File: src/rtl/mc_ctrl_pkg.sv
// Shared encodings for the multi-cycle control unit:
// FSM states, opcodes, R-type functs and ALU operation codes.
package mc_ctrl_pkg;

    typedef enum logic [2:0] {
        FETCH,
        DECODE,
        EXEC,
        MEM,
        WB,
        HALT
    } state_t;

    localparam logic [5:0] OP_RTYPE = 6'b000000;
    localparam logic [5:0] OP_ADDI  = 6'b001000;
    localparam logic [5:0] OP_LW    = 6'b100011;
    localparam logic [5:0] OP_SW    = 6'b101011;
    localparam logic [5:0] OP_BEQ   = 6'b000100;
    localparam logic [5:0] OP_J     = 6'b000010;

    localparam logic [5:0] FN_ADD = 6'b100000;
    localparam logic [5:0] FN_SUB = 6'b100010;
    localparam logic [5:0] FN_AND = 6'b100100;
    localparam logic [5:0] FN_OR  = 6'b100101;
    localparam logic [5:0] FN_SLL = 6'b000000;
    localparam logic [5:0] FN_SRL = 6'b000010;

    localparam logic [3:0] ALU_AND = 4'b0000;
    localparam logic [3:0] ALU_OR  = 4'b0001;
    localparam logic [3:0] ALU_ADD = 4'b0010;
    localparam logic [3:0] ALU_SUB = 4'b0100;
    localparam logic [3:0] ALU_SLL = 4'b1000;
    localparam logic [3:0] ALU_SRL = 4'b1001;

endpackage

File: src/rtl/alu_decoder.sv
// Combinational opcode/funct decode: ALU operation, shamt select
// and a flag marking the instruction as one the unit can execute.
module alu_decoder
    import mc_ctrl_pkg::*;
#(
    parameter int ALU_CTRL_W = 4
) (
    input  logic [5:0]            opcode,
    input  logic [5:0]            funct,
    output logic [ALU_CTRL_W-1:0] alu_control,
    output logic                  shift,
    output logic                  valid
);

    logic [3:0] code;

    always_comb begin
        code  = ALU_AND;
        shift = 1'b0;
        valid = 1'b0;
        unique case (opcode)
            OP_RTYPE: begin
                valid = 1'b1;
                unique case (funct)
                    FN_ADD: code = ALU_ADD;
                    FN_SUB: code = ALU_SUB;
                    FN_AND: code = ALU_AND;
                    FN_OR:  code = ALU_OR;
                    FN_SLL: begin
                        code  = ALU_SLL;
                        shift = 1'b1;
                    end
                    FN_SRL: begin
                        code  = ALU_SRL;
                        shift = 1'b1;
                    end
                    default: valid = 1'b0;
                endcase
            end
            OP_ADDI, OP_LW, OP_SW: begin
                code  = ALU_ADD;
                valid = 1'b1;
            end
            OP_BEQ: begin
                code  = ALU_SUB;
                valid = 1'b1;
            end
            OP_J:    valid = 1'b1;
            default: valid = 1'b0;
        endcase
    end

    assign alu_control = ALU_CTRL_W'(code);

endmodule

File: src/rtl/mc_control_unit.sv
// Multi-cycle FETCH/DECODE/EXEC/MEM/WB control unit with registered outputs.
// Define MC_CONTROL_PERF_COUNTERS_EN to add cycle/retired counters.
module mc_control_unit
    import mc_ctrl_pkg::*;
#(
    parameter int ALU_CTRL_W  = 4,
    parameter int MEM_TIMEOUT = 0,
    parameter int COUNT_W     = 32
) (
    input  logic                  clk,
    input  logic                  rst,
    input  logic [5:0]            opcode,
    input  logic [5:0]            funct,
    input  logic                  mem_ready,
    output logic                  mem_req,
    output logic                  mem_we,
    output logic                  ir_write,
    output logic                  pc_write,
    output logic                  branch,
    output logic                  reg_write,
    output logic                  reg_dst,
    output logic                  alu_src_b,
    output logic                  mem_to_reg,
    output logic                  shift,
    output logic [ALU_CTRL_W-1:0] alu_control,
    output logic                  instruction_class,
    output logic                  illegal,
    output logic                  bus_error
`ifdef MC_CONTROL_PERF_COUNTERS_EN
    ,
    output logic [COUNT_W-1:0]    cycle_count,
    output logic [COUNT_W-1:0]    retired_count
`endif
);

    localparam int WAIT_W = (MEM_TIMEOUT > 1) ? $clog2(MEM_TIMEOUT + 1) : 1;
    localparam logic [WAIT_W-1:0] WAIT_LAST =
        WAIT_W'((MEM_TIMEOUT > 0) ? MEM_TIMEOUT - 1 : 0);

    if (ALU_CTRL_W < 4) begin : g_bad_alu_w
        $error("ALU_CTRL_W must be at least 4");
    end
    if (COUNT_W < 1) begin : g_bad_count_w
        $error("COUNT_W must be at least 1");
    end

    state_t                state;
    logic [5:0]            op_q;
    logic [WAIT_W-1:0]     wait_cnt;
    logic [ALU_CTRL_W-1:0] dec_alu;
    logic                  dec_shift;
    logic                  dec_valid;
    logic                  timeout_hit;

    alu_decoder #(
        .ALU_CTRL_W (ALU_CTRL_W)
    ) u_alu_decoder (
        .opcode      (opcode),
        .funct       (funct),
        .alu_control (dec_alu),
        .shift       (dec_shift),
        .valid       (dec_valid)
    );

    // mem_ready is checked first, so it wins over a same-cycle expiry
    assign timeout_hit = (MEM_TIMEOUT > 0) && (wait_cnt == WAIT_LAST);

    always_ff @(posedge clk or posedge rst) begin
        if (rst) begin
            state             <= FETCH;
            op_q              <= '0;
            wait_cnt          <= '0;
            mem_req           <= 1'b0;
            mem_we            <= 1'b0;
            ir_write          <= 1'b0;
            pc_write          <= 1'b0;
            branch            <= 1'b0;
            reg_write         <= 1'b0;
            reg_dst           <= 1'b0;
            alu_src_b         <= 1'b0;
            mem_to_reg        <= 1'b0;
            shift             <= 1'b0;
            alu_control       <= '0;
            instruction_class <= 1'b0;
            illegal           <= 1'b0;
            bus_error         <= 1'b0;
        end else begin
            ir_write  <= 1'b0;
            pc_write  <= 1'b0;
            branch    <= 1'b0;
            reg_write <= 1'b0;
            unique case (state)
                FETCH: begin
                    if (!mem_req) begin
                        mem_req  <= 1'b1;
                        wait_cnt <= '0;
                    end else if (mem_ready) begin
                        mem_req  <= 1'b0;
                        ir_write <= 1'b1;
                        pc_write <= 1'b1;
                        state    <= DECODE;
                    end else if (timeout_hit) begin
                        mem_req   <= 1'b0;
                        bus_error <= 1'b1;
                        state     <= HALT;
                    end else begin
                        wait_cnt <= wait_cnt + WAIT_W'(1);
                    end
                end
                DECODE: begin
                    op_q              <= opcode;
                    instruction_class <= (opcode != OP_RTYPE);
                    if (!dec_valid) begin
                        illegal <= 1'b1;
                        state   <= HALT;
                    end else if (opcode == OP_J) begin
                        pc_write <= 1'b1;
                        mem_req  <= 1'b1;
                        wait_cnt <= '0;
                        state    <= FETCH;
                    end else begin
                        alu_control <= dec_alu;
                        shift       <= dec_shift;
                        alu_src_b   <= (opcode != OP_RTYPE) && (opcode != OP_BEQ);
                        branch      <= (opcode == OP_BEQ);
                        state       <= EXEC;
                    end
                end
                EXEC: begin
                    alu_control <= '0;
                    shift       <= 1'b0;
                    alu_src_b   <= 1'b0;
                    wait_cnt    <= '0;
                    if (op_q == OP_BEQ) begin
                        mem_req <= 1'b1;
                        state   <= FETCH;
                    end else if (op_q == OP_LW || op_q == OP_SW) begin
                        mem_req <= 1'b1;
                        mem_we  <= (op_q == OP_SW);
                        state   <= MEM;
                    end else begin
                        reg_write <= 1'b1;
                        reg_dst   <= (op_q == OP_RTYPE);
                        state     <= WB;
                    end
                end
                MEM: begin
                    if (mem_ready) begin
                        mem_we   <= 1'b0;
                        wait_cnt <= '0;
                        if (op_q == OP_SW) begin
                            state <= FETCH;
                        end else begin
                            mem_req    <= 1'b0;
                            reg_write  <= 1'b1;
                            mem_to_reg <= 1'b1;
                            state      <= WB;
                        end
                    end else if (timeout_hit) begin
                        mem_req   <= 1'b0;
                        mem_we    <= 1'b0;
                        bus_error <= 1'b1;
                        state     <= HALT;
                    end else begin
                        wait_cnt <= wait_cnt + WAIT_W'(1);
                    end
                end
                WB: begin
                    reg_dst    <= 1'b0;
                    mem_to_reg <= 1'b0;
                    mem_req    <= 1'b1;
                    wait_cnt   <= '0;
                    state      <= FETCH;
                end
                HALT: state <= HALT;
                default: state <= HALT;
            endcase
        end
    end

`ifdef MC_CONTROL_PERF_COUNTERS_EN
    logic retire;

    assign retire = (state == WB)
                  || (state == EXEC && op_q == OP_BEQ)
                  || (state == MEM && op_q == OP_SW && mem_ready)
                  || (state == DECODE && dec_valid && opcode == OP_J);

    always_ff @(posedge clk or posedge rst) begin
        if (rst) begin
            cycle_count   <= '0;
            retired_count <= '0;
        end else begin
            if (state != HALT)
                cycle_count <= cycle_count + COUNT_W'(1);
            if (retire)
                retired_count <= retired_count + COUNT_W'(1);
        end
    end
`endif

endmodule

File: config.mk
export PLATFORM = ihp-sg13g2
export DESIGN_NAME = mc_control_unit
export DESIGN_NICKNAME = d
export VERILOG_FILES = /design/src/rtl/mc_ctrl_pkg.sv /design/src/rtl/alu_decoder.sv /design/src/rtl/mc_control_unit.sv
export SDC_FILE = /design/constraint.sdc
export NUM_CORES = 1
export LEC_CHECK = 0
export ABC_AREA = 1
export BUFFER_PORTS_ARGS = -buffer_cell sg13g2_buf_2
export CAP_MARGIN = 20
export CORE_UTILIZATION = 45
export CTS_CLUSTER_DIAMETER = 200
export DETAILED_ROUTE_END_ITERATION = 7
export PLACE_DENSITY = 0.65
export SLEW_MARGIN = 0
export SYNTH_ARGS = -nofsm -noshare
export SYNTH_HDL_FRONTEND = slang
export SYNTH_HIERARCHICAL = 1
export SYNTH_SLANG_ARGS = --single-unit
File: constraint.sdc
create_clock -name clk -period 1.9 [get_ports clk]
set_input_delay 0.285 -clock clk [delete_from_list [all_inputs] [get_ports clk]]
set_output_delay 0.285 -clock clk [all_outputs]
set_load 0.01 [all_outputs]
File: ihp-sg13g2_excerpts/config.mk
# Excerpt of ihp-sg13g2/config.mk
# The design's config.mk overrides what is set with ?=.
export DONT_USE_CELLS += \
sg13g2_lgcp_1 \
sg13g2_sighold \
sg13g2_slgcp_1 \
sg13g2_dfrbp_2
export IO_PLACER_V ?= Metal2
export IO_PLACER_H ?= Metal3
export MIN_ROUTING_LAYER    ?= Metal2
export MAX_ROUTING_LAYER    ?= Metal5
File: ihp-sg13g2_excerpts/tech.lef
# Excerpt of ihp-sg13g2/lef/sg13g2_tech.lef
LAYER Metal2
  TYPE ROUTING ;
  DIRECTION VERTICAL ;
  PITCH 0.48 ;
  WIDTH 0.20 ;
END Metal2
LAYER Metal3
  TYPE ROUTING ;
  DIRECTION HORIZONTAL ;
  PITCH 0.42 ;
  WIDTH 0.20 ;
END Metal3
LAYER Metal4
  TYPE ROUTING ;
  DIRECTION VERTICAL ;
  PITCH 0.48 ;
  WIDTH 0.20 ;
END Metal4
LAYER Metal5
  TYPE ROUTING ;
  DIRECTION HORIZONTAL ;
  PITCH 0.42 ;
  WIDTH 0.20 ;
END Metal5
# Excerpt of ihp-sg13g2/lef/sg13g2_stdcell.lef
SITE CoreSite
  CLASS CORE ;
  SIZE 0.48 BY 3.78 ;
END CoreSite
File: ihp-sg13g2_excerpts/setRC.tcl
# Excerpt of ihp-sg13g2/setRC.tcl
# kohm/um and pF/um, for estimates until the routed wires are extracted.
set_layer_rc -layer Metal2 -resistance 2.53519E-03 -capacitance 1.69121E-04
set_layer_rc -layer Metal3 -resistance 1.54329E-03 -capacitance 1.82832E-04
set_layer_rc -layer Metal4 -resistance 6.31424E-04 -capacitance 1.66454E-04
set_layer_rc -layer Metal5 -resistance 6.84051E-04 -capacitance 8.57431E-05
set_wire_rc -signal -resistance 2.07259E-03 -capacitance 1.73072E-04
set_wire_rc -clock -resistance 2.48603E-03 -capacitance 1.44812E-04
File: ihp-sg13g2_excerpts/cells.lib
/* Parts of the Liberty data used for synthesis and timing (excerpt, values as in the source).
   Cells: for some kinds of gate, the type with the most instances after synthesis of run 1. Some
   cells of the worst setup path after layout of run 1 are included. Some of that path's arcs have
   their delay table, with only the index points near the path's slews and loads. Other cells,
   attributes and tables are omitted. */
/* ihp-sg13g2/lib/sg13g2_stdcell_typ_1p20V_25C.lib */
library (sg13g2_stdcell_typ_1p20V_25C) {
  delay_model : table_lookup;
  capacitive_load_unit (1,pf);
  leakage_power_unit : "1pW";
  time_unit : "1ns";
  voltage_unit : "1V";
  nom_temperature : 25;
  nom_voltage : 1.2;
  operating_conditions (sg13g2_stdcell_typ_1p20V_25C) {
    process : 1;
    temperature : 25;
    voltage : 1.2;
  }
  lu_table_template (TIMING_DELAY_7x7ds1) {
    variable_1 : input_net_transition;
    variable_2 : total_output_net_capacitance;
  }
  cell (sg13g2_buf_2) {
    area : 9.072;
    pin (X) {
      direction : "output";
      function : "A";
      timing () {
        related_pin : "A";
        timing_sense : positive_unate;
        timing_type : combinational;
        cell_fall (TIMING_DELAY_7x7ds1) {
          index_1 ("0.0186, 0.0966, 0.174");
          index_2 ("0.001, 0.0468");
          values ( \
            "0.0610477, 0.122568", \
            "0.0973287, 0.160149", \
            "0.121182, 0.185907" \
          );
        }
      }
    }
    pin (A) {
      direction : "input";
      capacitance : 0.00261926;
    }
  }
  cell (sg13g2_dfrbpq_1) {
    area : 48.9888;
    cell_leakage_power : 510.516;
    pin (Q) {
      direction : "output";
      function : "IQ";
    }
    pin (CLK) {
      direction : "input";
      capacitance : 0.00276968;
    }
    pin (D) {
      direction : "input";
      capacitance : 0.00141962;
    }
    pin (RESET_B) {
      direction : "input";
      capacitance : 0.00508666;
    }
    ff (IQ,IQN) {
      clear : "RESET_B'";
      clocked_on : "CLK";
      next_state : "D";
    }
  }
  cell (sg13g2_inv_1) {
    area : 5.4432;
    cell_leakage_power : 63.0032;
    pin (Y) {
      direction : "output";
      function : "!(A)";
      timing () {
        related_pin : "A";
        timing_sense : negative_unate;
        timing_type : combinational;
        cell_fall (TIMING_DELAY_7x7ds1) {
          index_1 ("0.0186, 0.0966");
          index_2 ("0.001, 0.0234");
          values ( \
            "0.0198838, 0.0721482", \
            "0.0396842, 0.11785" \
          );
        }
      }
    }
    pin (A) {
      direction : "input";
      capacitance : 0.00286745;
    }
  }
  cell (sg13g2_nand2_1) {
    area : 7.2576;
    cell_leakage_power : 81.2456;
    pin (Y) {
      direction : "output";
      function : "!(A*B)";
    }
    pin (A) {
      direction : "input";
      capacitance : 0.00288593;
    }
    pin (B) {
      direction : "input";
      capacitance : 0.00297812;
    }
  }
  cell (sg13g2_nand3_1) {
    area : 9.072;
    pin (Y) {
      direction : "output";
      function : "!(A*B*C)";
      timing () {
        related_pin : "A";
        timing_sense : negative_unate;
        timing_type : combinational;
        cell_fall (TIMING_DELAY_7x7ds1) {
          index_1 ("0.0966, 0.174");
          index_2 ("0.001, 0.0234");
          values ( \
            "0.0694206, 0.217081", \
            "0.0856332, 0.252329" \
          );
        }
      }
      timing () {
        related_pin : "C";
        timing_sense : negative_unate;
        timing_type : combinational;
        cell_rise (TIMING_DELAY_7x7ds1) {
          index_1 ("0.0186, 0.0966");
          index_2 ("0.001, 0.0234");
          values ( \
            "0.0313866, 0.0958941", \
            "0.0617536, 0.139592" \
          );
        }
      }
    }
    pin (A) {
      direction : "input";
      capacitance : 0.00287977;
    }
    pin (B) {
      direction : "input";
      capacitance : 0.00300949;
    }
    pin (C) {
      direction : "input";
      capacitance : 0.00297917;
    }
  }
  cell (sg13g2_nor2_1) {
    area : 7.2576;
    pin (Y) {
      direction : "output";
      function : "!(A+B)";
      timing () {
        related_pin : "A";
        timing_sense : negative_unate;
        timing_type : combinational;
        cell_rise (TIMING_DELAY_7x7ds1) {
          index_1 ("0.0186, 0.0966");
          index_2 ("0.001, 0.0234, 0.039");
          values ( \
            "0.0419479, 0.172917, 0.262696", \
            "0.0656106, 0.20404, 0.294121" \
          );
        }
      }
    }
    pin (A) {
      direction : "input";
      capacitance : 0.00304068;
    }
    pin (B) {
      direction : "input";
      capacitance : 0.00291906;
    }
  }
  cell (sg13g2_nor3_2) {
    area : 16.3296;
    pin (Y) {
      direction : "output";
      function : "!(A+B+C)";
      timing () {
        related_pin : "A";
        timing_sense : negative_unate;
        timing_type : combinational;
        cell_rise (TIMING_DELAY_7x7ds1) {
          index_1 ("0.0186, 0.0966");
          index_2 ("0.001, 0.0468, 0.078");
          values ( \
            "0.0698204, 0.274513, 0.411829", \
            "0.0948904, 0.301871, 0.439684" \
          );
        }
      }
    }
    pin (A) {
      direction : "input";
      capacitance : 0.00575969;
    }
    pin (B) {
      direction : "input";
      capacitance : 0.0057518;
    }
    pin (C) {
      direction : "input";
      capacitance : 0.00557185;
    }
  }
}
* Word level (Yosys, flattened, before mapping)
Cells that the tools add are included.
** Cells by class
- Equal/unequal tests :: 29
- Multiplexer cells :: 57
- Bitwise logic cells :: 1
- Reduce and logical (&&, ||, !) cells :: 23
** Operators with widths (number)
- == test 6 bit, second input constant :: 8
- two-way mux 1 bit :: 34
- two-way mux 3 bit :: 7
- inequality test 2 bit, second input constant :: 10
- one-hot mux 4 bit (5 select lines) :: 1
- logical NOT 6 bit :: 3
- one-hot mux 1 bit (2 select lines) :: 8
- one-hot mux 3 bit (5 select lines) :: 1
- == test 6 x 2 -> 1 bit, second input constant :: 2
- == test 6 x 3 -> 1 bit, second input constant :: 2
- one-hot mux 4 bit (3 select lines) :: 1
- AND reduction 3 bit :: 4
- two-way mux 4 bit :: 2
- one-hot mux 4 bit (2 select lines) :: 1
- nonzero test 2 bit :: 4
- == test 3 x 2 -> 1 bit, second input constant :: 2
- == test 6 x 4 -> 1 bit, second input constant :: 1
- inequality test 6 x 3 -> 1 bit, second input constant :: 1
- AND reduction 6 bit :: 1
- nonzero test 6 bit :: 1
- OR reduction 6 bit :: 1
- one-hot mux 1 bit (5 select lines) :: 1
- nonzero test 5 bit :: 1
- OR reduction 5 bit :: 1
- 12 further kinds :: 12
** Word-level totals
- Bits in registers :: 25
- Input bits :: 15

* Depth between registers and ports, before layout
Gate-level depths: netlist of run 1.
- Word-level depth :: 7
- Depth in mapped cells :: 14

* Cells and area by module
Netlist of run 1, hierarchy kept.
** By module, submodules not included
- mc_control_unit :: instances 1, cells an instance 140, area each 2162.7 um^2, sequential area each 1224.7 um^2
- alu_decoder :: instances 1, cells an instance 40, area each 324.8 um^2, sequential area each 0.0 um^2

* Least setup slack after synthesis of run 1
Ideal clock, no wire load.
- Path type :: input to register
- From :: input port opcode[0]
- To :: register mem_req
- Library setup time :: 119 ps
- Arrival time :: 1106 ps
- Data required time :: 1781 ps
- Slack :: 675 ps
- Cell stages on the path :: 12
- Buffers on the path :: 0
- Cells stage by stage :: nor3_2 nand3_1 inv_1 nand2_1 nand3_1 inv_1 nand2_1 inv_1 nor2_1 nand2_1 nand2_1 nand2_1
** On the way
- Word-level cells in the longest chain between the ends :: 5
** Ends and longest elaborated chain
- start, declared :: line mc_control_unit.sv:12 : input logic [5:0] opcode,
- == test 6 x 2 -> 1 bit, or another cell as far along :: line alu_decoder.sv:21 : unique case (opcode)
- OR reduction 5 bit (no source line)
- one-hot mux 1 bit (2 select lines) * :: line alu_decoder.sv:21
- via dec_valid :: line mc_control_unit.sv:52 : logic dec_valid;
- inequality test 2 bit (no source line) *
- AND reduction 6 bit (no source line) *
- end signal, assigned :: line mc_control_unit.sv:73 : mem_req <= 1'b0;
- end signal, assigned :: line mc_control_unit.sv:95 : mem_req <= 1'b1;
- end signal, assigned :: line mc_control_unit.sv:98 : mem_req <= 1'b0;
- end, declared :: line mc_control_unit.sv:15 : output logic mem_req,
Mark *: on every way through the listed nets, which the timed path passes. The rest lies on a longest branch.
A chain may end at the register's enable or synchronous reset.

* Worst setup path after layout of run 1
Ends and elaborated chain as after synthesis.

* Use of the excerpt's cells after synthesis of run 1
** Cells by type
- nand2_1 :: number 35, total area 254.0 um^2
- inv_1 :: number 29, total area 157.9 um^2
- dfrbpq_1 :: number 25, total area 1224.7 um^2
- nor2_1 :: number 21, total area 152.4 um^2
- nand3_1 :: number 13, total area 117.9 um^2
- nor3_2 :: number 2, total area 32.7 um^2
- other types (17) :: number 55, total area 547.8 um^2
- all cells :: number 180, total area 2487.4 um^2

* Cell delays on the worst setup path of the routed design of run 1
Loads are pin plus wire capacitance. Wire resistance can move a delay away from a plain table lookup.
** Start of the path
- Path type :: input to register
- Arrival at the input port :: 0.2850 ns
** Arc by arc
- buf_2 :: arc A to X, edge in and out fall to fall, input wire delay 0.0000 ns, input slew 0.0000 ns, fanout 5, output load 0.0239 pF, arc delay 0.0828 ns
- nor3_2 :: arc A to Y, edge in and out fall to rise, input wire delay 0.0001 ns, input slew 0.0478 ns, fanout 4, output load 0.0155 pF, arc delay 0.1441 ns
- nand3_1 :: arc A to Y, edge in and out rise to fall, input wire delay 0.0001 ns, input slew 0.1293 ns, fanout 4, output load 0.0222 pF, arc delay 0.2236 ns
- inv_1 :: arc A to Y, edge in and out fall to rise, input wire delay 0.0003 ns, input slew 0.2121 ns, fanout 2, output load 0.0075 pF, arc delay 0.0875 ns
- nand2_1 :: arc B to Y, edge in and out rise to fall, input wire delay 0.0000 ns, input slew 0.0696 ns, fanout 1, output load 0.0034 pF, arc delay 0.0622 ns
- nand3_1 :: arc C to Y, edge in and out fall to rise, input wire delay 0.0000 ns, input slew 0.0449 ns, fanout 1, output load 0.0047 pF, arc delay 0.0530 ns
- inv_1 :: arc A to Y, edge in and out rise to fall, input wire delay 0.0000 ns, input slew 0.0434 ns, fanout 3, output load 0.0146 pF, arc delay 0.0627 ns
- nand2_1 :: arc B to Y, edge in and out fall to rise, input wire delay 0.0002 ns, input slew 0.0544 ns, fanout 2, output load 0.0069 pF, arc delay 0.0572 ns
- inv_1 :: arc A to Y, edge in and out rise to fall, input wire delay 0.0000 ns, input slew 0.0461 ns, fanout 2, output load 0.0082 pF, arc delay 0.0466 ns
- nor2_1 :: arc A to Y, edge in and out fall to rise, input wire delay 0.0001 ns, input slew 0.0355 ns, fanout 3, output load 0.0118 pF, arc delay 0.1110 ns
- nand3_1 :: arc B to Y, edge in and out rise to fall, input wire delay 0.0001 ns, input slew 0.1152 ns, fanout 1, output load 0.0042 pF, arc delay 0.1046 ns
- nand2_1 :: arc B to Y, edge in and out fall to rise, input wire delay 0.0000 ns, input slew 0.0694 ns, fanout 1, output load 0.0025 pF, arc delay 0.0483 ns
** At the end point
- Arrival time :: 1.3696 ns
- Data required time :: 1.9761 ns
- Slack :: 0.6065 ns

==> run summary, run 1 <==
CP peak stage delay -> 220 ps
N_diodes -> 0
Vias in the first global route -> 1258
Die H -> 109 um
Root buffer cell -> buf_4
Crit Path Class -> input pin to flop
Setup ws final -> 606 ps
Yosys reg bits -> 25
First-pass GRT wire length -> 7800 um
Starting Density -> 0.469
Htree depth -> 2
Post-layout min period -> 1290 ps
Layout overhead on the synthesized area -> 15.2%
Hold Path Stages -> 3
Setup TNS -> 0 ps
Die footprint -> 12000 sq um
Initial antenna violation count -> 0
Arr. time, crit path -> 1370 ps
Startpoint types -> input pin
YS warnings -> 4
Wire length on Metal3 -> 1970 um
Biggest register -> op_q
Static leakage -> 163 nW
GRT Util Overall -> 0.0594
Worst slew pin tran -> 313 ps
Commonest non-fill, non-tap cell in the layout -> nand2_1
Number of CTS-inserted buffers -> 5
Via count -> 1245
Status -> complete, no violations
Iteration-0 DRC Markers -> 85
Critical Path RT -> 1980 ps
Routed vias/inst -> 5.66
Routed Antenna Nets -> 0
Tcrit/Tclk final -> 0.681
Seq/Total Area, Yosys -> 0.492
Tap cells -> 0
Fin Hold WS -> 285 ps
Max FFs per register -> 6
R2R depth -> 5
HP Start -> opcode[1]
RD Place Congestion -> 0.499
Routed WL per cell -> 21.3 um
Slew headroom -> 0.875
Placement Rows -> 19
IO Pins -> 32
Mapped Nets -> 195
Cell breakdown of the critical path -> buf_2 > nor3_2 > nand3_1 > inv_1 > nand2_1 > nand3_1 > inv_1 > nand2_1 > inv_1 > nor2_1 > nand3_1 > nand2_1
Pwr/cell area -> 547 nW/um^2
Yosys cell types -> 23
DR WL Metal4 -> 131 um
Crit path max-delay cell type -> nand3_1
DP HPWL -> 3890 um
Pins over their fanout limit -> 0
Overflow after GRT -> 0
DRC -> 0
Dpl ws -> 414 ps
Proportion of layout cells with a drive suffix above 1 -> 0.205
Design Power -> 1.57 mW
Routed wire length -> 4690 um
Drt pass-1 iters -> 4
FMAX -> 773 MHz
Max IR drop VDD -> 0.00822 V
Final hold vios -> 0
Hold Path Sink -> op_q[1]
Final nets -> 234
Largest net degree at the start of global routing -> 9
Die width -> 109 um
Clock sinks -> 25
Commonest cells after routing, fill and taps aside -> nand2_1, inv_1, buf_2
Worst-path clk slew -> 40 ps
Wl on Metal2 -> 2580 um
RSZ-0062 raised after global routing -> false
CTS tree -> done
Largest regs -> op_q (6), alu_control (4), state (3)
Syn avg cell area -> 13.8 sq um
# setup viols final -> 0
Clock skew -> 4.96 ps
Port Buffer Count -> 30
Min-delay worst type -> input pin to flop
Longest Clk Path Bufs -> 2
Hold-fix buffers at CTS -> 0
Mapped Cells -> 180
Clock Latency Late Sink -> 190 ps
Max_cap viols -> 0
CP Capture Type -> flop
Reg2Reg Setup Slack -> 800 ps
Crit-path max FO -> 5
Core area -> 5310 sq um
Reg2reg end -> branch
Post-Syn Area -> 2490 sq um
Postcts setup bufs -> 0
Pins Over Slew Limit -> 0
CTS resizes -> 0
Fin util -> 0.540
FF-to-FF Start -> state[2]
final cells by class:
cell class,instances,area [sq um]
Multi-Input combinational cell,120,1060
Clock buffer,5,72.6
Clock inverter,3,16.3
Timing Repair Buffer,34,303
Fill cell,317,2440
Inverter,32,180
Tie cell,1,7.26
Sequential cell,25,1220
stage by stage:
stage               instances  area [sq um]
floorplan                 180          2490
CTS                       220          2860
finish                    220          2860
detailed placement        212          2780
global route              220          2860
global placement          212          2780
critical path: cells and delay by family:
| family | cells | cell delay [ps] |
|---|---|---|
| and+or+nand+nor | 8 | 790 |
| buffers and inverters | 4 | 280 |
logic make-up after synthesis:
group	after synthesis	share of synthesized area
other cells	1	0.00292
compound gates	19	0.0714
flops	25	0.492
simple gates	98	0.333
mux	3	0.0219
buf+inv	34	0.0780
power by group:
| part | switching (mW) | internal [mW] |
|---|---|---|
| Clock | 0.111 | 0.102 |
| Sequential | 0.0613 | 0.896 |
| Combinational | 0.227 | 0.169 |
| Total | 0.399 | 1.17 |
Yosys cell counts:
library cell  count  area, sq um
tielo             1         7.26
buf_1             2         14.5
nand2_2           1         10.9
mux2_1            3         54.4
nor2b_2           1         12.7
a22oi_1           3         32.5
and2_1            2         18.1
nand3_1          13          118
and3_1            1         12.7
nor2b_1           2         18.1
inv_2             3         21.8
nor2_2            2         21.8
nor3_1            6         54.4
nand4_1           4         43.5
nand2_1          35          254
dfrbpq_1         25         1220
nand3b_1          2         25.4
inv_1            29          158
nand2b_1          6         54.4
o21ai_1          12          109
nor3_2            2         32.7
nor2_1           21          152
a21oi_1           4         36.3
per-layer routing:
| metal | global-route usage | up-vias | share of wire |
|---|---|---|---|
| Metal4 | 0 | 0 | 0.028 |
| Metal3 | 0.0888 | 31 | 0.42 |
| Metal1 | - | 670 | - |
| Metal2 | 0.158 | 544 | 0.55 |
| Metal5 | 0 | - | 0 |
how the worst max path moves through the flow:
stage                     slack, ps       from  depth (start not counted)  endpoint
after detailed placement        410  opcode[0]                         13   mem_req
after global routing            480  opcode[0]                         13   mem_req
after global placement          490  opcode[0]                         13   mem_req
after CTS                       610  opcode[0]                         13   mem_req
after floorplan                 670  opcode[0]                         12   mem_req
final                           610  opcode[0]                         12   mem_req
No activity file was read; power rests on OpenSTA's default activity.
==> run 2: changes to the inputs <==
--- a/config.mk
+++ b/config.mk
@@ -11,7 +11,7 @@
 export CORE_UTILIZATION = 45
 export CTS_CLUSTER_DIAMETER = 200
 export DETAILED_ROUTE_END_ITERATION = 7
-export PLACE_DENSITY = 0.65
+export PLACE_DENSITY = 0.68
 export SLEW_MARGIN = 0
 export SYNTH_ARGS = -nofsm -noshare
 export SYNTH_HDL_FRONTEND = slang
==> constraint.sdc (replaced) <==
create_clock -name clk -period 1.1 [get_ports clk]
set_input_delay 0.165 -clock clk [delete_from_list [all_inputs] [get_ports clk]]
set_output_delay 0.165 -clock clk [all_outputs]
set_load 0.01 [all_outputs]
==> run 2 against run 1 <==
Compared with the run above: core utilization is 3.2 points higher; non-clock buffer count is 21 higher; register-to-register slack worse by 710 ps; total power is 74% higher; flip-flop and latch count stayed put; critical path type is now flop to flop.
==> run summary, run 2 (synthesis gave the netlist of run 1 again) <==
Finished Layout Cells -> 241 (was 220)
Core area -> 5310 sq um (unchanged)
Placed Area -> 2920 sq um (was 2780 sq um)
Cell breakdown of the critical path -> inv_1 > nand3_1 > nor2_1 > nor2b_1 > nand2_1 > nor2_1 > nand2_1 > nand2_1 > nand2_1 (was buf_2 > nor3_2 > nand3_1 > inv_1 > nand2_1 > nand3_1 > inv_1 > nand2_1 > inv_1 > nor2_1 > nand3_1 > nand2_1)
Root buffer cell -> buf_4 (unchanged)
Die H -> 109 um (unchanged)
Routed vias/inst -> 5.41 (was 5.66)
Static leakage -> 152 nW (was 163 nW)
Via count -> 1304 (was 1245)
DP HPWL -> 3800 um (was 3890 um)
IO Pins -> 32 (unchanged)
Max FFs per register -> 6 (unchanged)
Number of CTS-inserted buffers -> 5 (unchanged)
Placement Rows -> 19 (unchanged)
Crit-path max FO -> 6 (was 5)
Min-delay worst type -> input pin to asynchronous set/reset pin (was input pin to flop)
Layout overhead on the synthesized area -> 22.1% (was 15.2%)
Clock Latency Late Sink -> 200 ps (was 190 ps)
Overflow after GRT -> 0 (unchanged)
Buf+Inv Stages, Crit Path -> 1 (was 4)
Max IR drop VDD -> 0.00541 V (was 0.00822 V)
Final hold vios -> 0 (unchanged)
Pins Over Slew Limit -> 0 (unchanged)
GRT Util Overall -> 0.0558 (was 0.0594)
N_diodes -> 0 (unchanged)
Pins over their fanout limit -> 0 (unchanged)
Htree depth -> 2 (unchanged)
Post-layout min period -> 1010 ps
Status -> complete, no violations (unchanged)
Top Family by Delay on Critical Path -> simple AND/OR/NAND/NOR gates (unchanged)
Tap cells -> 0 (unchanged)
Initial antenna violation count -> 0 (unchanged)
Routed WL per cell -> 18.6 um (was 21.3 um)
Worst slew pin tran -> 238 ps (was 313 ps)
Arr. time, crit path -> 1090 ps (was 1370 ps)
Tcrit/Tclk final -> 0.919
Vias in the first global route -> 1356 (was 1258)
Crit path max-delay cell type -> dfrbpq_1 (was nand3_1)
R2R depth -> 9 (was 5)
Placed Instances -> 232 (was 212)
Reg2Reg Setup Slack -> 90 ps (was 800 ps)
Routed wire length -> 4490 um (was 4690 um)
Clock sinks -> 25 (unchanged)
Drt pass-1 iters -> 4 (unchanged)
Port Buffer Count -> 30 (unchanged)
Routed Antenna Nets -> 0 (unchanged)
Die footprint -> 12000 sq um (unchanged)
Commonest cells after routing, fill and taps aside -> nand2_1, inv_1, buf_2 (unchanged)
Post-route cell area -> 3040 sq um (was 2860 sq um)
Critical Path RT -> 1180 ps (was 1980 ps)
Reg2reg end -> mem_req (was branch)
Design Power -> 2.73 mW (was 1.57 mW)
Largest net degree at the start of global routing -> 9 (unchanged)
Largest regs -> op_q (6), alu_control (4), state (3) (unchanged)
Commonest non-fill, non-tap cell in the layout -> nand2_1 (unchanged)
FMAX -> 990 MHz
Die width -> 109 um (unchanged)
Crit Path Class -> flop to flop (was input pin to flop)
Hold-fix buffers at CTS -> 0 (unchanged)
Startpoint types -> flop (was input pin)
Final nets -> 255 (was 234)
Biggest register -> op_q (unchanged)
Pwr/cell area -> 898 nW/um^2 (was 547 nW/um^2)
Setup TNS -> 0 ps (unchanged)
FF-to-FF Start -> state[2] (unchanged)
Longest Clk Path Bufs -> 2 (unchanged)
CP Capture Type -> flop (unchanged)
DRC -> 0 (unchanged)
Slew headroom -> 0.905 (was 0.875)
First-pass GRT wire length -> 7510 um (was 7800 um)
Iteration-0 DRC Markers -> 81 (was 85)
Clock skew -> 4.35 ps (was 4.96 ps)
Proportion of layout cells with a drive suffix above 1 -> 0.207 (was 0.205)
RD Place Congestion -> 0.517 (was 0.499)
CP peak stage delay -> 240 ps (was 220 ps)
Max_cap viols -> 0 (unchanged)
Starting Density -> 0.469 (unchanged)
CTS tree -> done (unchanged)
Most used cell, CP -> nand2_1
Worst-path clk slew -> 40 ps (about the same)
# setup viols final -> 0 (unchanged)
[run 2: cell types whose count changed in the layout (fill, tap and decap cells not counted), sizes merged]
cell / change
buf: +21
[run 2: cell type report]
class / count / area [sq um]
Fill cell: 314 / 2270
Sequential cell: 25 / 1220
Multi-Input combinational cell: 120 / 1080
Timing Repair Buffer: 55 / 457
Inverter: 32 / 180
Clock buffer: 5 / 72.6
Clock inverter: 3 / 16.3
Tie cell: 1 / 7.26
[run 2: metal layers]
metal	part of all wire	routed length, um	track usage	vias up
Metal3	0.44	1980	0.0870	29
Metal1	-	-	-	709
Metal2	0.53	2360	0.143	566
Metal4	0.034	154	0.000807	0
Metal5	0	0	0	-
[run 2: worst register-to-register path: stages (launching register included)]
cell and delay, ps:
dfrbpq_1 240, inv_1 70, nand3_1 160, nor2_1 150
nor2b_1 60, nand2_1 50, nor2_1 50, nand2_1 40
nand2_1 50, nand2_1 30
[run 2: worst max-delay path by stage]
| stage | start | cells past startpoint | to | slack, ps |
|---|---|---|---|---|
| 5_1_grt | opcode[0] | 13 | mem_req | -20 |
| 2_1_floorplan | opcode[0] | 12 | mem_req | 10 |
| 3_3_place_gp | funct[2] | 14 | mem_req | -50 |
| 4_1_cts | state[1] | 8 | mem_req | 60 |
| 3_5_place_dp | funct[2] | 14 | mem_req | -110 |
| 6_report | state[2] | 9 | mem_req | 90 |
[run 2: metrics by stage]
step                      setup slack, ps  hold slack, ps  utilization
after floorplan                      14.5             261            -
after global placement              -46.0             274        0.551
after detailed placement             -106             279        0.551
after CTS                            57.2             202        0.568
after global routing                -23.0             196        0.572
final                                89.4             205        0.572
[run 2: timing repair]
| item | CTS | global route |
|---|---|---|
| setup buffers | 0 | 1 |
| endpoints found under the setup margin | 0 | 4 |
| gates resized for setup | 0 | 4 |
[run 2: power by group]
part	switching (mW)	total, mW	internal [mW]
Clock	0.190	0.366	0.176
Sequential	0.109	1.66	1.55
Combinational	0.396	0.705	0.309
==> run 3: changes to the inputs <==
--- a/config.mk
+++ b/config.mk
@@ -8,10 +8,10 @@
 export ABC_AREA = 1
 export BUFFER_PORTS_ARGS = -buffer_cell sg13g2_buf_2
 export CAP_MARGIN = 20
-export CORE_UTILIZATION = 45
+export CORE_UTILIZATION = 34
 export CTS_CLUSTER_DIAMETER = 200
 export DETAILED_ROUTE_END_ITERATION = 7
-export PLACE_DENSITY = 0.68
+export PLACE_DENSITY = 0.53
 export SLEW_MARGIN = 0
 export SYNTH_ARGS = -nofsm -noshare
 export SYNTH_HDL_FRONTEND = slang
==> run 3 against run 2 <==
Compared with the run above: sequential share of layout area is 0.29 points lower; flip-flop and latch count unchanged; core utilization shrank 14 points; via count is 4.0% lower; combinational power down 2%; sequential power is essentially flat; clock skew about the same; worst setup slack gained 34 ps; critical path type is now input pin to flop; largest cell class unchanged; highest routed layer unchanged.
==> run summary, run 3 (synthesis gave the netlist of run 1 again) <==
Setup TNS -> 0 ps (unchanged)
RSZ-0062 raised after global routing -> false
Static leakage -> 258 nW (was 152 nW)
Routed WL per cell -> 18.1 um (was 18.6 um)
Placement Rows -> 22 (was 19)
Htree depth -> 2 (unchanged)
Proportion of layout cells with a drive suffix above 1 -> 0.196 (was 0.207)
Top Family by Delay on Critical Path -> simple AND/OR/NAND/NOR gates (unchanged)
First-pass GRT wire length -> 7310 um (was 7510 um)
Pins Over Slew Limit -> 0 (unchanged)
Setup ws final -> 123 ps (was 89.4 ps)
Commonest cells after routing, fill and taps aside -> nand2_1, inv_1, buf_2 (unchanged)
RD Place Congestion -> 0.506 (was 0.517)
Clock Latency Late Sink -> 200 ps (about the same)
Status -> complete, no violations (unchanged)
Die H -> 121 um (was 109 um)
Clock sinks -> 25 (unchanged)
Max FFs per register -> 6 (unchanged)
Largest regs -> op_q (6), alu_control (4), state (3) (unchanged)
Fin util -> 0.433 (was 0.572)
Startpoint types -> input pin (was flop)
Routed wire length -> 4430 um (was 4490 um)
Biggest register -> op_q (unchanged)
Initial antenna violation count -> 0 (unchanged)
# setup viols final -> 0 (unchanged)
DP HPWL -> 3630 um (was 3800 um)
Number of CTS-inserted buffers -> 5 (unchanged)
Worst-path clk slew -> 50 ps (was 40 ps)
Min-delay worst type -> input pin to flop (was input pin to asynchronous set/reset pin)
Worst slew pin tran -> 219 ps (was 238 ps)
Arr. time, crit path -> 1060 ps (was 1090 ps)
Most used cell, CP -> nand2_1 (unchanged)
Post-layout min period -> 977 ps (was 1010 ps)
DRC -> 0 (unchanged)
CTS tree -> done (unchanged)
Final hold vios -> 0 (unchanged)
Starting Density -> 0.352 (was 0.469)
Core area -> 7070 sq um (was 5310 sq um)
Critical Path RT -> 1180 ps (about the same)
Vias in the first global route -> 1323 (was 1356)
Die width -> 121 um (was 109 um)
Via count -> 1252 (was 1304)
Root buffer cell -> buf_4 (unchanged)
Max IR drop VDD -> 0.00710 V (was 0.00541 V)
Finished Layout Cells -> 245 (was 241)
Tcrit/Tclk final -> 0.888 (was 0.919)
GRT Util Overall -> 0.0446 (was 0.0558)
Die footprint -> 14500 sq um (was 12000 sq um)
Crit Path Class -> input pin to flop (was flop to flop)
Routed Antenna Nets -> 0 (unchanged)
Final nets -> 259 (was 255)
CP Capture Type -> flop (unchanged)
Overflow after GRT -> 0 (unchanged)
Commonest non-fill, non-tap cell in the layout -> nand2_1 (unchanged)
Largest net degree at the start of global routing -> 9 (unchanged)
Fin Hold WS -> 211 ps (was 205 ps)
Tap cells -> 0 (unchanged)
Iteration-0 DRC Markers -> 45 (was 81)
Layout overhead on the synthesized area -> 23.0% (was 22.1%)
Routed vias/inst -> 5.11 (was 5.41)
Pins over their fanout limit -> 0 (unchanged)
CP peak stage delay -> 100 ps (was 240 ps)
Max_cap viols -> 0 (unchanged)
Drt pass-1 iters -> 4 (unchanged)
Placed Instances -> 235 (was 232)
Cell breakdown of the critical path -> buf_2 > nor3_2 > buf_2 > nand3_1 > nand2_1 > nand2_1 > nand3_1 > inv_1 > nand2_1 > inv_1 > nor2_2 > nand2_1 > nand2_1 > nand2_1 (was inv_1 > nand3_1 > nor2_1 > nor2b_1 > nand2_1 > nor2_1 > nand2_1 > nand2_1 > nand2_1)
Port Buffer Count -> 30 (unchanged)
Clock skew -> 4.71 ps (was 4.35 ps)
Buf+Inv Stages, Crit Path -> 4 (was 1)
Crit path max-delay cell type -> nor3_2 (was dfrbpq_1)
N_diodes -> 0 (unchanged)
Dpl ws -> -84.2 ps (was -106 ps)
FMAX -> 1020 MHz (was 990 MHz)
IO Pins -> 32 (unchanged)
Longest Clk Path Bufs -> 2 (unchanged)
Pwr/cell area -> 890 nW/um^2 (was 898 nW/um^2)
Crit-path max FO -> 3 (was 6)
Slew headroom -> 0.913 (was 0.905)
-- run 3: worst register-to-register path, delay by kind of cell, from the launching register on --
| family | cells | stage delay (ps) |
|---|---|---|
| AND/OR/NAND/NOR | 8 | 570 |
| flip-flops | 1 | 210 |
| buffers and inverters | 1 | 80 |
-- run 3: repair_timing --
action	4_1_cts	5_1_grt
setup buffers	0	2
endpoints found under the setup margin	0	1
hold buffers	0	0
resized for setup	0	2
-- run 3: worst paths after layout --
kind	to	startpoint	cells after the start	slack, ps
setup / recovery	mem_req	opcode[0]	14	120
hold / removal	op_q[1]	opcode[1]	4	210
setup reg to reg	mem_req	state[1]	9	150
hold reg to reg	illegal	illegal	1	290
max in group asynchronous	state[2]	rst	3	520
min in group asynchronous	alu_src_b	rst	2	290
-- run 3: power breakdown --
group	switching [mW]	internal [mW]
clock	0.197	0.176
combinational	0.383	0.311
sequential	0.109	1.55
-- run 3: metrics by stage --
step           power (mW)  instance area [sq um]
6_report             2.72                   3060
3_3_place_gp         2.37                   2950
3_5_place_dp         2.36                   2950
5_1_grt              2.90                   3060
4_1_cts              2.74                   3040
2_1_floorplan        2.13                   2490
-- run 3: routing by layer --
layer / up-vias / wire [um] / track usage
Metal5: - / 0 / 0
Metal4: 0 / 4 / 0
Metal3: 2 / 2020 / 0.0717
Metal2: 530 / 2400 / 0.112
Metal1: 720 / - / -
-- run 3: cell type report --
| cell class | count | area (sq um) |
|---|---|---|
| fill | 471 | 4010 |
| sequential | 25 | 1220 |
| multi-input combinational | 120 | 1070 |
| timing repair buffer | 59 | 486 |
| inverter | 32 | 180 |
| clock buffer | 5 | 72.6 |
| clock inverter | 3 | 16.3 |
| tie | 1 | 7.26 |
